### src/rtl/maze_grid_controller_if.sv
// ============================================================================
// Module   : maze_grid_controller_if
// Summary  : GPIO packet input, grid read port and status bundle for the
//            maze-grid controller.
// Revision : 1.0
// ============================================================================
`default_nettype none

interface maze_grid_controller_if;
    logic [4:0] packet;
    logic       packet_valid;
    logic [1:0] rd_row;
    logic [2:0] rd_col;
    logic [1:0] rd_data;
    logic [1:0] cur_row;
    logic [2:0] cur_col;
    logic       cur_valid;
    logic       update_pulse;
    logic       error_pulse;
    logic [4:0] visited_count;
    logic       done;

    modport master (
        output packet, packet_valid, rd_row, rd_col,
        input  rd_data, cur_row, cur_col, cur_valid, update_pulse,
               error_pulse, visited_count, done
    );

    modport slave (
        input  packet, packet_valid, rd_row, rd_col,
        output rd_data, cur_row, cur_col, cur_valid, update_pulse,
               error_pulse, visited_count, done
    );
endinterface

`default_nettype wire

### src/rtl/maze_grid_controller.sv
// ============================================================================
// Module   : maze_grid_controller
// Summary  : Debounces robot position packets and sequences updates to the
//            4x5 maze-grid state memory that the pixel path reads.
// Revision : 1.0
// ============================================================================
`default_nettype none

module maze_grid_controller #(
    parameter int STABLE_CYCLES = 4
) (
    input  logic                   clk,
    input  logic                   rst,
    maze_grid_controller_if.slave  bus
);

    localparam logic [1:0] c_cell_unvisited = 2'b00;
    localparam logic [1:0] c_cell_visited   = 2'b01;
    localparam logic [1:0] c_cell_current   = 2'b10;
    localparam logic [4:0] c_all_cells      = 5'd20;
    localparam logic [2:0] c_max_col        = 3'd4;
    localparam logic [7:0] c_stable_last    = 8'(STABLE_CYCLES - 1);

    typedef enum logic [2:0] {
        S_IDLE     = 3'd0,
        S_FILTER   = 3'd1,
        S_CHECK    = 3'd2,
        S_CLEAR    = 3'd3,
        S_WRITE    = 3'd4,
        S_WAIT_LOW = 3'd5
    } state_t;

    state_t     r_state;
    logic [4:0] r_pkt_meta;
    logic [4:0] r_pkt_s;
    logic       r_valid_meta;
    logic       r_valid_s;
    logic [4:0] r_lat;
    logic [7:0] r_cnt;
    logic [1:0] r_grid [4][5];
    logic [1:0] r_cur_row;
    logic [2:0] r_cur_col;
    logic       r_cur_valid;
    logic       r_update;
    logic       r_error;
    logic [4:0] r_count;
    logic [1:0] r_rd_data;

    logic [1:0] w_lat_row;
    logic [2:0] w_lat_col;

    assign w_lat_row = r_lat[1:0];
    assign w_lat_col = r_lat[4:2];

    always_ff @(posedge clk) begin
        if (rst) begin
            r_pkt_meta   <= '0;
            r_pkt_s      <= '0;
            r_valid_meta <= 1'b0;
            r_valid_s    <= 1'b0;
        end else begin
            r_pkt_meta   <= bus.packet;
            r_pkt_s      <= r_pkt_meta;
            r_valid_meta <= bus.packet_valid;
            r_valid_s    <= r_valid_meta;
        end
    end

    always_ff @(posedge clk) begin
        if (rst) begin
            r_state     <= S_IDLE;
            r_lat       <= '0;
            r_cnt       <= '0;
            r_cur_row   <= '0;
            r_cur_col   <= '0;
            r_cur_valid <= 1'b0;
            r_update    <= 1'b0;
            r_error     <= 1'b0;
            r_count     <= '0;
            for (int r = 0; r < 4; r++) begin
                for (int c = 0; c < 5; c++) begin
                    r_grid[r][c] <= c_cell_unvisited;
                end
            end
        end else begin
            r_update <= 1'b0;
            r_error  <= 1'b0;
            case (r_state)
                S_IDLE: begin
                    if (r_valid_s) begin
                        r_lat   <= r_pkt_s;
                        r_cnt   <= 8'd1;
                        r_state <= S_FILTER;
                    end
                end
                S_FILTER: begin
                    if (!r_valid_s) begin
                        r_state <= S_IDLE;
                    end else if (r_pkt_s != r_lat) begin
                        r_lat <= r_pkt_s;
                        r_cnt <= 8'd1;
                    end else begin
                        r_cnt <= r_cnt + 8'd1;
                        if (r_cnt == c_stable_last) begin
                            r_state <= S_CHECK;
                        end
                    end
                end
                S_CHECK: begin
                    if (w_lat_col > c_max_col) begin
                        r_error <= 1'b1;
                        r_state <= S_WAIT_LOW;
                    end else if (r_cur_valid && (w_lat_row == r_cur_row) &&
                                 (w_lat_col == r_cur_col)) begin
                        r_state <= S_WAIT_LOW;
                    end else if (!r_cur_valid) begin
                        r_state <= S_WRITE;
                    end else begin
                        r_state <= S_CLEAR;
                    end
                end
                S_CLEAR: begin
                    r_grid[r_cur_row][r_cur_col] <= c_cell_visited;
                    r_state <= S_WRITE;
                end
                S_WRITE: begin
                    r_grid[w_lat_row][w_lat_col] <= c_cell_current;
                    r_cur_row   <= w_lat_row;
                    r_cur_col   <= w_lat_col;
                    r_cur_valid <= 1'b1;
                    r_update    <= 1'b1;
                    // Only a never-visited cell adds to the visited total.
                    if ((r_grid[w_lat_row][w_lat_col] == c_cell_unvisited) &&
                        (r_count != c_all_cells)) begin
                        r_count <= r_count + 5'd1;
                    end
                    r_state <= S_WAIT_LOW;
                end
                S_WAIT_LOW: begin
                    if (!r_valid_s) begin
                        r_state <= S_IDLE;
                    end
                end
                default: r_state <= S_IDLE;
            endcase
        end
    end

    // Same-cycle writes are not forwarded: the old cell value is returned.
    always_ff @(posedge clk) begin
        if (rst) begin
            r_rd_data <= c_cell_unvisited;
        end else if (bus.rd_col <= c_max_col) begin
            r_rd_data <= r_grid[bus.rd_row][bus.rd_col];
        end else begin
            r_rd_data <= c_cell_unvisited;
        end
    end

    assign bus.rd_data       = r_rd_data;
    assign bus.cur_row       = r_cur_row;
    assign bus.cur_col       = r_cur_col;
    assign bus.cur_valid     = r_cur_valid;
    assign bus.update_pulse  = r_update;
    assign bus.error_pulse   = r_error;
    assign bus.visited_count = r_count;
    assign bus.done          = (r_count == c_all_cells);

endmodule

`default_nettype wire

### src/flat_wrapper.sv
// flat-port wrapper written by rule: the top's interface ports become plain ports
module maze_grid_controller_flat 
#(
    parameter int STABLE_CYCLES = 4
)
  (clk, rst, bus_packet, bus_packet_valid, bus_rd_row, bus_rd_col, bus_rd_data, bus_cur_row, bus_cur_col, bus_cur_valid, bus_update_pulse, bus_error_pulse, bus_visited_count, bus_done);
  maze_grid_controller_if bus_i ();
  input  logic clk;
  input  logic rst;
  input wire logic [$bits(bus_i.packet)-1:0] bus_packet;
  input wire logic [$bits(bus_i.packet_valid)-1:0] bus_packet_valid;
  input wire logic [$bits(bus_i.rd_row)-1:0] bus_rd_row;
  input wire logic [$bits(bus_i.rd_col)-1:0] bus_rd_col;
  output wire logic [$bits(bus_i.rd_data)-1:0] bus_rd_data;
  output wire logic [$bits(bus_i.cur_row)-1:0] bus_cur_row;
  output wire logic [$bits(bus_i.cur_col)-1:0] bus_cur_col;
  output wire logic [$bits(bus_i.cur_valid)-1:0] bus_cur_valid;
  output wire logic [$bits(bus_i.update_pulse)-1:0] bus_update_pulse;
  output wire logic [$bits(bus_i.error_pulse)-1:0] bus_error_pulse;
  output wire logic [$bits(bus_i.visited_count)-1:0] bus_visited_count;
  output wire logic [$bits(bus_i.done)-1:0] bus_done;
  assign bus_i.packet = bus_packet;
  assign bus_i.packet_valid = bus_packet_valid;
  assign bus_i.rd_row = bus_rd_row;
  assign bus_i.rd_col = bus_rd_col;
  assign bus_rd_data = bus_i.rd_data;
  assign bus_cur_row = bus_i.cur_row;
  assign bus_cur_col = bus_i.cur_col;
  assign bus_cur_valid = bus_i.cur_valid;
  assign bus_update_pulse = bus_i.update_pulse;
  assign bus_error_pulse = bus_i.error_pulse;
  assign bus_visited_count = bus_i.visited_count;
  assign bus_done = bus_i.done;
  maze_grid_controller #(.STABLE_CYCLES(STABLE_CYCLES)) u_core (.clk(clk), .rst(rst), .bus(bus_i));
endmodule
### config.mk
export PLATFORM = asap7
export DESIGN_NAME = maze_grid_controller_flat
export DESIGN_NICKNAME = d
export VERILOG_FILES = /design/src/rtl/maze_grid_controller_if.sv /design/src/rtl/maze_grid_controller.sv /design/src/flat_wrapper.sv
export SDC_FILE = /design/constraint.sdc
export NUM_CORES = 1
export LEC_CHECK = 0
export ABC_AREA = 1
export BUFFER_PORTS_ARGS = -buffer_cell BUFx2_ASAP7_75t_R
export CAP_MARGIN = 20
export CORE_MARGIN = 1
export CORE_UTILIZATION = 50
export CORNER = BC
export DETAILED_ROUTE_END_ITERATION = 8
export PLACE_DENSITY = 0.69
export SETUP_SLACK_MARGIN = 20.0
export SLEW_MARGIN = 20
export SYNTH_ARGS = -nofsm -noshare
export SYNTH_HDL_FRONTEND = slang
export SYNTH_SLANG_ARGS = --single-unit
### constraint.sdc
# times in ps, capacitances in fF
create_clock -name clk -period 250 [get_ports clk]
set_input_delay 37.5 -clock clk [delete_from_list [all_inputs] [get_ports clk]]
set_output_delay 37.5 -clock clk [all_outputs]
set_load 2 [all_outputs]
==> qor.log, run 1 <==
INFO  global_routing pin_count_of_the_biggest_net_entering_global_routing=31
INFO  yosys          synthTopCellsByArea=DFFHQNx1_ASAP7_75t_R, NOR2x1_ASAP7_75t_R, OAI21x1_ASAP7_75t_R
INFO  die            die_height=14.3um
INFO  sta            final_worst_setup_slack=23.2ps
INFO  sta            max_slew_margin=67.9%
INFO  pwr            irDropWorstVdd=0.00384V
INFO  yosys          synth_seq_cells=85
INFO  pwr            comb_power_share=13.6%
INFO  clocking       worst_skew_pair.late_latency=50ps
INFO  layout         register_area=24.8squm
INFO  sta            tns=0ps
INFO  placed_design  finalWeightedCongestion=0.561
INFO  clocking       clk_root_buffer_cell=BUFx4_ASAP7_75t_R
INFO  worst_setup_path critical_path.startpoint=u_core.r_state[2]$_SDFFE_PP0P_
INFO  route          detail_route.drc_violations=0
INFO  yosys          synthesis.area=75.8squm
INFO  worst_setup_path reg2reg_to=u_core.r_grid[0][7]$_SDFFCE_PN0P_
INFO  worst_setup_path critPathKind=reg -> reg
INFO  clocking       h_tree_levels=3
INFO  placed_design  dp_worst_setup_slack=2.51ps
INFO  die            floorplan.initialDensity=50.9%
INFO  pwr            power_frac_seq=50.9%
INFO  pwr            pwr_density_cell=12000nW/um^2
INFO  yosys          synth_commonest_cells=NOR2x1_ASAP7_75t_R, DFFHQNx1_ASAP7_75t_R, NAND2x1_ASAP7_75t_R
INFO  clocking       cts-buffers-inserted=9
INFO  placed_design  port_buffers=28
INFO  yosys          synthesized_net_count=636
INFO  layout         fin_util=57.8%
INFO  yosys          syn_area_per_cell=0.122squm
INFO  die            placement_rows=45
INFO  die            core_area=149squm
INFO  route          route.layer.m2.wl=560um
INFO  worst_setup_path worst-path-max-fanout=8
INFO  sta            timing.fmax=4410MHz
INFO  sta            min_period_over_period=90.7%
INFO  worst_setup_path worst_path_max_delay_cell=DFFHQNx1_ASAP7_75t_R
INFO  worst_setup_path number_of_cells_on_the_critical_path=11
INFO  clocking       worst_setup_hold_path_clk_slew=22ps
INFO  layout         multiInputGateArea=45.8squm
INFO  clocking       cts_sinks=85
INFO  worst_hold_path holdCritPathClass=in -> reg
INFO  sta            final-setup-viol-count=0
INFO  worst_setup_path worstPathBufferInverterCount=4
INFO  die            die_width=14.3um
INFO  sta            worst_slew_pin_slew=103ps
INFO  worst_setup_path worstPathCellList=INVx2 -> NAND2x2 -> NOR2x2 -> NAND2x2 -> OAI21x1 -> BUFx6f -> NOR2x2 -> BUFx6f -> BUFx3 -> AOI22x1 -> NOR2x1
INFO  route          wl=1.47mm
INFO  layout         drive_above_1_share=26.0%
INFO  sta            final-hold-violation-count=0
INFO  worst_setup_path reg2reg_depth=11
INFO  worst_setup_path required_time_at_the_worst_slack_endpoint=290ps
INFO  yosys          synth_async_sr_flop_share=0%
INFO  route          route.detailed.wl_per_inst=1.88um
INFO  clocking       max_clock_buf_depth=2
INFO  yosys          postSynthCellCount=623
INFO  sta            unrepaired_setup_endpoints_after_global_routing=yes
INFO  route          detailed_route_vias_per_instance=6.67
INFO  pwr            net-switching-power=0.295mW
INFO  route          m4WireLength=84um
INFO  pwr            power.clock.fraction=35.5%
INFO  worst_setup_path critical_path_arrival=267ps
INFO  yosys          yosysSeqAreaShare=32.7%
INFO  route          route.vias.total=5240
INFO  pwr            design_internal_power=0.737mW
INFO  layout         syn_to_final_growth=13.6%
INFO  worst_setup_path cp-end-kind=flip-flop
INFO  run            maxCapViolCount=0
INFO  pwr            totalPowerFinal=1.03mW
INFO  layout         filler_cell_count=784
INFO  pwr            sw_frac_of_total=28.6%
INFO  worst_setup_path crit_path_start_kind=flip-flop
INFO  route          antenna_violating_nets_post_route=0
INFO  yosys          yosys.cell_count.top_type=NOR2x1_ASAP7_75t_R
INFO  outcome        run_status=completed
INFO  route          drt_first_pass_iters=4
INFO  worst_setup_path crit_family=simple AND/OR/NAND/NOR gates
INFO  layout         final_cell_count_no_fill=786
INFO  clocking       tritoncts=built
INFO  yosys          synth_warnings=1
INFO  placed_design  place.detailed.hpwl=1.11mm
INFO  worst_setup_path r2r-start=u_core.r_state[2]$_SDFFE_PP0P_
INFO  yosys          synth.lib_cells_used.distinct=30
INFO  yosys          synth_area_leader_cell=DFFHQNx1_ASAP7_75t_R
INFO  route          dr.first_iter.drc_count=81
INFO  die            top_level_ports=29
INFO  global_routing globalRoute.totalOverflow=0
INFO  worst_setup_path cp-endpoint=u_core.r_grid[0][7]$_SDFFCE_PN0P_
INFO  global_routing global_route_wire_length_before_repair=2.35mm
INFO  sta            max_slew_violations=0
INFO  sta            fin_skew=4.02ps
INFO  global_routing globalRouteTotalUtil=8.92%
INFO  pwr            leakagePower=57.0nW
INFO  sta            timing.final.crit_period=227ps
INFO  yosys          synth_largest_type_area_fraction=32.7%
INFO  worst_setup_path critPathMaxStageDelay=47ps
INFO  placed_design  dpl.cell_count=739
INFO  layout         antenna_cell_count=0
INFO  route          wl_m3=804um
INFO  global_routing first_global_vias=5047
INFO  layout         net_count_reported_at_finish=704
INFO  die            design.die.area=205squm
INFO  worst_setup_path setup.reg_to_reg.worst_slack=23ps
INFO  yosys          dominantRegCellSynth=DFFHQNx1_ASAP7_75t_R
registers in the layout, indices dropped and copies added (netlist names), named ones only:
register                  cells
u_core.bus.cur_col            3
u_core.bus.cur_row            2
u_core.bus.cur_valid          1
u_core.bus.error_pulse        1
u_core.bus.rd_data            2
u_core.bus.update_pulse       1
u_core.bus.visited_count      5
u_core.r_cnt                  8
u_core.r_grid                40
u_core.r_lat                  5
u_core.r_pkt_meta             5
u_core.r_pkt_s                5
u_core.r_state                3
u_core.r_valid_meta           1
u_core.r_valid_s              1
routing by layer:
layer	global-route usage [%]	vias to the layer above	share of wire [%]
M1	-	2155	-
M5	1.63	0	1.6
M7	0	-	0
M6	0	0	0
M2	18.7	2884	38
M4	2.47	34	5.7
M3	19.9	167	55
repair_timing:
action / 4_1_cts / 5_1_grt
setup endpoints to repair: 40 / 34
hold endpoints to repair: 6 / 0
gates cloned: 0 / 1
pin swaps: 6 / 5
hold buffers: 6 / 0
resized for setup: 2 / 8
setup buffers: 16 / 8
final cells by class:
type | instances | area share (%)
Clock buffer | 10 | 1.58
Clock inverter | 6 | 1.19
Inverter | 74 | 4.05
Multi-Input combinational cell | 440 | 53.2
Sequential cell | 85 | 28.8
Tap cell | 90 | 3.05
Timing Repair Buffer | 81 | 8.07
power by group through the flow:
stage | registers (mW) | clock network (mW) | logic (mW)
finish | 0.525 | 0.366 | 0.140
CTS | 0.525 | 0.371 | 0.139
floorplan | 0.546 | 0 | 0.114
detailed placement | 0.546 | 0 | 0.132
global placement | 0.546 | 0 | 0.132
global route | 0.526 | 0.384 | 0.146
cells in the final DEF, fill, tap and decap left out, types with 5 or more instances in the layout:
| cell | netlist | final |
|---|---|---|
| NOR2x1_ASAP7_75t_R | 108 | 107 |
| NAND2x2_ASAP7_75t_R | 7 | 11 |
| BUFx3_ASAP7_75t_R | 3 | 39 |
| INVx3_ASAP7_75t_R | 1 | 5 |
| OAI21x1_ASAP7_75t_R | 52 | 52 |
| AOI22x1_ASAP7_75t_R | 10 | 10 |
| AOI21x1_ASAP7_75t_R | 32 | 32 |
| OA21x2_ASAP7_75t_R | 26 | 26 |
| OR4x1_ASAP7_75t_R | 10 | 10 |
| AO21x1_ASAP7_75t_R | 44 | 44 |
| XNOR2x2_ASAP7_75t_R | 7 | 7 |
| XOR2x2_ASAP7_75t_R | 10 | 10 |
| NAND2x1_ASAP7_75t_R | 69 | 65 |
| NAND3x1_ASAP7_75t_R | 15 | 15 |
| BUFx2_ASAP7_75t_R | 17 | 34 |
| AND3x1_ASAP7_75t_R | 22 | 22 |
| INVx1_ASAP7_75t_R | 68 | 66 |
| AND2x2_ASAP7_75t_R | 14 | 14 |
| DFFHQNx1_ASAP7_75t_R | 85 | 83 |
| BUFx4_ASAP7_75t_R | 0 | 9 |
kinds of logic (layout without fill, tap and decap cells):
kind of cell / Yosys count / in the layout / synth area share (%)
xor gates and xnor gates: 17 / 17 / 3.60
and+or+nand+nor: 256 / 256 / 32.4
buffers and inverters: 98 / 171 / 7.22
DFF: 85 / 85 / 32.7
AOI/OAI and AO/OA: 167 / 167 / 24.0
worst reg2reg max path, delay by kind of cell, from the launching register on:
family	cells	stage delay [ps]
AO/OA/AOI/OAI	2	24
buffers and inverters	4	70
flip-flops	1	47
AND/OR/NAND/NOR	5	77
through the flow:
| step | hold slack [ps] | area (sq um) |
|---|---|---|
| 6_report | 7.71 | 86.0 |
| 3_5_place_dp | 33.1 | 80.6 |
| 3_3_place_gp | 33.0 | 80.6 |
| 4_1_cts | 6.75 | 85.0 |
| 5_1_grt | 4.44 | 86.0 |
| 2_1_floorplan | 32.8 | 76.1 |
how the worst min path moves through the flow:
| stage | endpoint | cells after the start | from |
|---|---|---|---|
| 3_3_place_gp | u_core.r_pkt_s[3]$_SDFF_PP0_ | 1 | u_core.r_pkt_meta[3]$_SDFF_PP0_ |
| 2_1_floorplan | u_core.r_pkt_s[0]$_SDFF_PP0_ | 1 | u_core.r_pkt_meta[0]$_SDFF_PP0_ |
| 6_report | u_core.bus.update_pulse$_DFF_P_ | 2 | rst |
| 5_1_grt | u_core.r_pkt_meta[1]$_SDFF_PP0_ | 3 | bus_packet[1] |
| 4_1_cts | u_core.r_pkt_meta[0]$_SDFF_PP0_ | 3 | bus_packet[0] |
| 3_5_place_dp | u_core.r_pkt_s[0]$_SDFF_PP0_ | 1 | u_core.r_pkt_meta[0]$_SDFF_PP0_ |
(Power assumes the default switching activity.)
==> run 2: changes to the inputs <==
--- a/config.mk
+++ b/config.mk
@@ -9,10 +9,10 @@
 export BUFFER_PORTS_ARGS = -buffer_cell BUFx2_ASAP7_75t_R
 export CAP_MARGIN = 20
 export CORE_MARGIN = 1
-export CORE_UTILIZATION = 50
+export CORE_UTILIZATION = 60
 export CORNER = BC
 export DETAILED_ROUTE_END_ITERATION = 8
-export PLACE_DENSITY = 0.69
+export PLACE_DENSITY = 0.8
 export SETUP_SLACK_MARGIN = 20.0
 export SLEW_MARGIN = 20
 export SYNTH_ARGS = -nofsm -noshare
==> qor.log, run 2 (synthesized netlist as in run 1, its figures left out) <==
INFO  worst_setup_path critPathMaxStageDelay=47ps [about the same]
INFO  global_routing pin_count_of_the_biggest_net_entering_global_routing=28 [-9.7%]
INFO  sta            final-hold-violation-count=0 [unchanged]
INFO  clocking       cts_sinks=85 [unchanged]
INFO  placed_design  finalWeightedCongestion=0.582 [+3.7%]
INFO  worst_setup_path worstPathCellList=INVx3 -> NAND2x2 -> NOR2x2 -> NAND2x1 -> INVx1 -> AOI21x1 -> INVx3 -> NAND2x1 -> NOR2x1 -> NOR2x1
INFO  clocking       worst_skew_pair.late_latency=50ps [about the same]
INFO  route          antenna_violating_nets_post_route=0 [unchanged]
INFO  layout         syn_to_final_growth=13.7%
INFO  sta            timing.final.crit_period=225ps [-2.09 ps]
INFO  run            maxCapViolCount=0 [unchanged]
INFO  layout         antenna_cell_count=0 [unchanged]
INFO  sta            timing.fmax=4450MHz [+0.93%]
INFO  global_routing gr-usage-m3=22.6% [+2.6 points]
INFO  clocking       h_tree_levels=3 [unchanged]
INFO  sta            fin_skew=4.50ps [+0.481 ps]
INFO  sta            worst_slew_pin_slew=94.0ps [-8.67 ps]
INFO  die            placement_rows=41 [-8.9%]
INFO  worst_setup_path cp-end-kind=flip-flop
INFO  route          detailed_route_vias_per_instance=6.93 [+4.0%]
INFO  route          drt_first_pass_iters=4 [unchanged]
INFO  die            die_width=13.2um [-7.5%]
INFO  worst_setup_path critPathKind=reg -> reg
INFO  route          detail_route.drc_violations=0 [unchanged]
INFO  placed_design  placement.cell_area=80.3squm [-0.29%]
INFO  layout         fin_util=69.6% [+12 points]
INFO  clocking       worst_setup_hold_path_clk_slew=22ps [about the same]
INFO  clocking       cts-buffers-inserted=9 [unchanged]
INFO  global_routing grt_use_m2=23.2% [+4.5 points]
INFO  clocking       clk_root_buffer_cell=BUFx4_ASAP7_75t_R
INFO  sta            unrepaired_setup_endpoints_after_global_routing=yes
INFO  clocking       max_clock_buf_depth=2 [unchanged]
INFO  layout         fin_area=86.1squm [+0.10%]
INFO  worst_setup_path worst-path-max-fanout=8 [unchanged]
INFO  worst_hold_path holdCritPathClass=in -> reg
INFO  route          wl=1.49mm [+0.75%]
INFO  die            design.die.area=175squm [-14%]
INFO  worst_setup_path required_time_at_the_worst_slack_endpoint=290ps [about the same]
INFO  layout         largest_register_ffs=40 [unchanged]
INFO  global_routing grt.m4_usage=2.02% [-0.44 points]
INFO  die            die_height=13.2um [-7.5%]
INFO  layout         drive_above_1_share=26.5% [+0.46 points]
INFO  global_routing globalRoute.totalOverflow=0 [unchanged]
INFO  pwr            irDropWorstVdd=0.00925V [+140%]
INFO  global_routing global_route_wire_length_before_repair=2.40mm [+1.8%]
INFO  placed_design  port_buffers=28 [unchanged]
INFO  sta            max_slew_margin=70.6% [+2.7 points]
INFO  route          dr.first_iter.drc_count=49 [-40%]
INFO  global_routing globalRouteTotalUtil=10.5% [+1.6 points]
INFO  layout         layout.cells.most_common=NOR2x1_ASAP7_75t_R
INFO  pwr            leakagePower=58.1nW [+2.0%]
INFO  worst_setup_path crit_path_start_kind=flip-flop
INFO  worst_setup_path critical_path_arrival=265ps [-3 ps]
INFO  placed_design  place.detailed.hpwl=1.11mm [+0.43%]
INFO  worst_setup_path worstPathBufferInverterCount=3 [-1]
INFO  worst_setup_path worst_path_max_delay_cell=DFFHQNx1_ASAP7_75t_R
INFO  sta            final-setup-viol-count=0 [unchanged]
INFO  sta            max_slew_violations=0 [unchanged]
INFO  clocking       tritoncts=built
INFO  layout         largest_registers=u_core.r_grid x40, u_core.r_cnt x8
INFO  global_routing first_global_vias=5138 [+1.8%]
INFO  route          route.vias.total=5416 [+3.4%]
INFO  outcome        run_status=completed
INFO  layout         filler_cell_count=593 [-24%]
INFO  worst_setup_path crit_family=simple AND/OR/NAND/NOR gates
INFO  die            core_area=124squm [-17%]
INFO  worst_setup_path setup.reg_to_reg.worst_slack=25ps [+2 ps]
INFO  die            top_level_ports=29 [unchanged]
INFO  pwr            pwr_density_cell=12100nW/um^2 [+0.49%]
INFO  route          route.detailed.wl_per_inst=1.90um [+1.4%]
INFO  layout         top_reg_by_flops=u_core.r_grid
INFO  global_routing busiest_layer=M2
INFO  layout         net_count_reported_at_finish=707 [+0.43%]
INFO  sta            min_period_over_period=89.9% [-0.84 points]
INFO  layout         final_cell_mix=NOR2x1_ASAP7_75t_R, DFFHQNx1_ASAP7_75t_R, INVx1_ASAP7_75t_R
INFO  pwr            totalPowerFinal=1.04mW [+0.59%]
INFO  die            floorplan.initialDensity=61.2% [+10 points]
run 2: changes by cell type in the layout (fill, tap and decap cells not counted), sizes merged:
cell / previous run / this run
BUF: 91 / 94
CKINVDC: 2 / 1
INV: 78 / 79
run 2: report_power, final:
part / leakage, nW / switching, mW / total (mW) / internal [mW]
combinational: 42.4 / 0.0812 / 0.141 / 0.0601
sequential: 14.1 / 0.00692 / 0.525 / 0.518
clock: 1.65 / 0.211 / 0.372 / 0.160
run 2: final timing paths:
kind              cells after the start                       startpoint                                end
setup / recovery                     10   u_core.r_state[2]$_SDFFE_PP0P_  u_core.r_grid[0][5]$_SDFFCE_PN0P_
hold / removal                        2                              rst    u_core.bus.update_pulse$_DFF_P_
setup reg to reg                     10   u_core.r_state[2]$_SDFFE_PP0P_  u_core.r_grid[0][5]$_SDFFCE_PN0P_
hold reg to reg                       1  u_core.r_pkt_meta[0]$_SDFF_PP0_       u_core.r_pkt_s[0]$_SDFF_PP0_
run 2: final cells by class:
type	instances	area, sq um	area share [%]
clock buffer	10	1.36	1.57
clock inverter	6	0.846	0.982
inverter	74	3.51	4.08
multi-input combinational	440	45.8	53.2
sequential	85	24.8	28.8
tap	82	2.39	2.78
timing repair buffer	84	7.41	8.60
run 2: repair_timing:
item	4_1_cts	5_1_grt
hold endpoints to repair	6	0
pin swaps	8	6
resized for setup	6	10
setup buffers	15	12
hold buffers	6	0
gates cloned	0	1
endpoints found under the setup margin	40	34
run 2: stage by stage:
step                      worst slack, ps  std cells  setup TNS [ps]  hold WS [ps]
after floorplan                      14.6        623               0          32.8
after global placement               7.06        731               0          33.1
after detailed placement            -1.65        731           -1.71          33.1
after CTS                            21.4        768               0          7.69
after global routing                 17.8        781               0          5.41
final                                25.3        781               0          6.69
run 2: metal layers:
layer	share of wire [%]	routed length, um
M2	35	526
M3	53	781
M4	8.8	130
M5	3.2	47
M6	0	0
M7	0	0
==> run 3: changes to the inputs <==
--- a/config.mk
+++ b/config.mk
@@ -9,10 +9,10 @@
 export BUFFER_PORTS_ARGS = -buffer_cell BUFx2_ASAP7_75t_R
 export CAP_MARGIN = 20
 export CORE_MARGIN = 1
-export CORE_UTILIZATION = 60
+export CORE_UTILIZATION = 45
 export CORNER = BC
+export CTS_BUF_LIST = BUFx8_ASAP7_75t_R
 export DETAILED_ROUTE_END_ITERATION = 8
-export PLACE_DENSITY = 0.8
 export SETUP_SLACK_MARGIN = 20.0
 export SLEW_MARGIN = 20
 export SYNTH_ARGS = -nofsm -noshare
==> qor.log, run 3 (synthesized netlist as in run 1, its figures left out) <==
INFO  outcome        run_status=completed
INFO  worst_setup_path setup.reg_to_reg.worst_slack=27ps [+2 ps]
INFO  worst_setup_path critical_path_arrival=256ps [-9 ps]
INFO  clocking       worst_skew_pair.late_latency=43ps [-8 ps]
INFO  sta            max_slew_margin=60.5% [-10 points]
INFO  clocking       cts-buffers-inserted=9 [unchanged]
INFO  route          detailed_route_vias_per_instance=6.66 [-3.9%]
INFO  layout         drive_above_1_share=24.6% [-1.9 points]
INFO  route          dr.first_iter.drc_count=104 [+110%]
INFO  route          detail_route.drc_violations=0 [unchanged]
INFO  sta            unrepaired_setup_endpoints_after_global_routing=yes
INFO  layout         final_cell_count_no_fill=777 [-0.51%]
INFO  global_routing pin_count_of_the_biggest_net_entering_global_routing=39 [+39%]
INFO  die            die_width=15.0um [+13%]
INFO  route          drt_first_pass_iters=3 [-1]
INFO  pwr            irDropWorstVdd=0.00465V [-50%]
INFO  worst_setup_path required_time_at_the_worst_slack_endpoint=283ps [-7 ps]
INFO  worst_setup_path critPathKind=reg -> reg
INFO  sta            hold_ws=4.84ps [-1.86 ps]
INFO  layout         final_cell_mix=NOR2x1_ASAP7_75t_R, DFFHQNx1_ASAP7_75t_R, INVx1_ASAP7_75t_R
INFO  layout         antenna_cell_count=0 [unchanged]
INFO  layout         net_count_reported_at_finish=691 [-2.3%]
INFO  global_routing globalRoute.totalOverflow=0 [unchanged]
INFO  clocking       ctsHoldBuffers=0 [-6]
INFO  pwr            pwr_density_cell=12800nW/um^2 [+6.3%]
INFO  sta            final-hold-violation-count=0 [unchanged]
INFO  sta            timing.final.crit_period=223ps [-1.58 ps]
INFO  placed_design  finalWeightedCongestion=0.552 [-5.1%]
INFO  placed_design  dp_worst_setup_slack=8.37ps [+10.0 ps]
INFO  clocking       tritoncts=built
INFO  layout         filler_cell_count=888 [+50%]
INFO  layout         top_reg_by_flops=u_core.r_grid
INFO  layout         syn_to_final_growth=12.4%
INFO  die            floorplan.initialDensity=46.3% [-15 points]
INFO  die            top_level_ports=29 [unchanged]
INFO  global_routing global_route_wire_length_before_repair=2.41mm [+0.58%]
INFO  die            design.die.area=224squm [+28%]
INFO  placed_design  place.detailed.hpwl=1.16mm [+4.4%]
INFO  clocking       max_clock_buf_depth=2 [unchanged]
INFO  layout         largest_register_ffs=40 [unchanged]
INFO  worst_hold_path holdCritPathClass=in -> reg
INFO  route          antenna_violating_nets_post_route=0 [unchanged]
INFO  die            placement_rows=47 [+15%]
INFO  die            die_height=15.0um [+13%]
INFO  clocking       worst_setup_hold_path_clk_slew=16ps [-6 ps]
INFO  worst_setup_path cp-end-kind=flip-flop
INFO  sta            tns=0ps [unchanged]
INFO  layout         largest_registers=u_core.r_grid x40, u_core.r_cnt x8
INFO  sta            final_worst_setup_slack=26.9ps [+1.58 ps]
INFO  placed_design  dpl.cell_count=744 [+1.8%]
INFO  sta            min_period_over_period=89.2% [-0.63 points]
INFO  route          wl_m3=807um [+3.3%]
INFO  die            core_area=164squm [+32%]
INFO  route          route.vias.total=5177 [-4.4%]
INFO  sta            final-setup-viol-count=0 [unchanged]
INFO  run            maxCapViolCount=0 [unchanged]
INFO  sta            worst_slew_pin_slew=126ps [+32.3 ps]
INFO  sta            fin_skew=2.96ps [-1.54 ps]
INFO  route          route.layer.m2.wl=602um [+14%]
INFO  clocking       cts_sinks=85 [unchanged]
INFO  sta            timing.fmax=4480MHz [+0.71%]
INFO  clocking       clk_root_buffer_cell=BUFx8_ASAP7_75t_R
INFO  worst_setup_path worst-path-max-fanout=11 [+3]
INFO  layout         fin_util=52.0% [-18 points]
INFO  sta            max_slew_violations=0 [unchanged]
INFO  clocking       h_tree_levels=3 [unchanged]
INFO  placed_design  port_buffers=28 [unchanged]
INFO  route          m4WireLength=74um [-43%]
INFO  global_routing first_global_vias=4980 [-3.1%]
INFO  route          route.detailed.wl_per_inst=1.96um [+2.9%]
INFO  worst_setup_path crit_path_start_kind=flip-flop
INFO  global_routing globalRouteTotalUtil=8.48% [-2.0 points]
INFO  pwr            leakagePower=56.0nW [-3.6%]
INFO  layout         layout.cells.most_common=NOR2x1_ASAP7_75t_R
INFO  route          wl=1.52mm [+2.4%]
## run 3: cell count changes in the layout (fill, tap and decap cells not counted), sizes merged
cell,delta
BUF,-16
## run 3: per-stage QoR
step / instance area, sq um / power (mW)
finish: 85.1 / 1.09
CTS: 84.6 / 1.09
detailed placement: 80.8 / 0.682
floorplan: 76.1 / 0.660
global placement: 80.8 / 0.681
global route: 85.1 / 1.12
## run 3: cell type report
cell class / count / area, sq um / area share (%)
Timing Repair Buffer: 68 / 5.69 / 6.68
Tap cell: 94 / 2.74 / 3.22
Clock inverter: 6 / 0.889 / 1.04
Inverter: 74 / 3.47 / 4.08
Sequential cell: 85 / 24.8 / 29.1
Multi-Input combinational cell: 440 / 45.8 / 53.8
Clock buffer: 10 / 1.75 / 2.05
## run 3: final timing paths
kind                                                 startpoint                                 to  cells after the start
worst max register to register     u_core.r_lat[2]$_SDFFE_PP0P_  u_core.r_grid[2][0]$_SDFFCE_PN0P_                     10
worst max-delay path               u_core.r_lat[2]$_SDFFE_PP0P_  u_core.r_grid[2][0]$_SDFFCE_PN0P_                     10
worst min register to register  u_core.r_pkt_meta[2]$_SDFF_PP0_       u_core.r_pkt_s[2]$_SDFF_PP0_                      1
worst min-delay path                              bus_packet[1]    u_core.r_pkt_meta[1]$_SDFF_PP0_                      2
## run 3: where the power goes
part | internal, mW | switching, mW
Sequential | 0.522 | 0.00701
Combinational | 0.0577 | 0.0812
Clock | 0.203 | 0.220
Total | 0.783 | 0.308
## run 3: timing repair
| item | CTS | global route |
|---|---|---|
| setup endpoints to repair | 28 | 36 |
| setup buffers | 12 | 5 |
| resized for setup | 1 | 4 |
| pin swaps | 5 | 3 |
## run 3: critical path: stages (launching register included)
cell and delay, ps:
DFFHQNx2_ASAP7_75t_R 51, INVx6_ASAP7_75t_R 12, OA21x2_ASAP7_75t_R 22, BUFx3_ASAP7_75t_R 19, OAI21x1_ASAP7_75t_R 9, OAI21x1_ASAP7_75t_R 12, NOR2x1_ASAP7_75t_R 13, BUFx3_ASAP7_75t_R 26
NAND2x1_ASAP7_75t_R 21, NOR2x1_ASAP7_75t_R 13, NOR2x1_ASAP7_75t_R 10
## run 3: routing by layer
metal,global-route usage (%),vias to the layer above,part of all wire [%]
M1,-,2129,-
M2,18.2,2826,40
M3,18.5,187,53
M4,1.59,35,4.9
M5,2.49,0,2.3
M6,0,0,0
M7,0,-,0
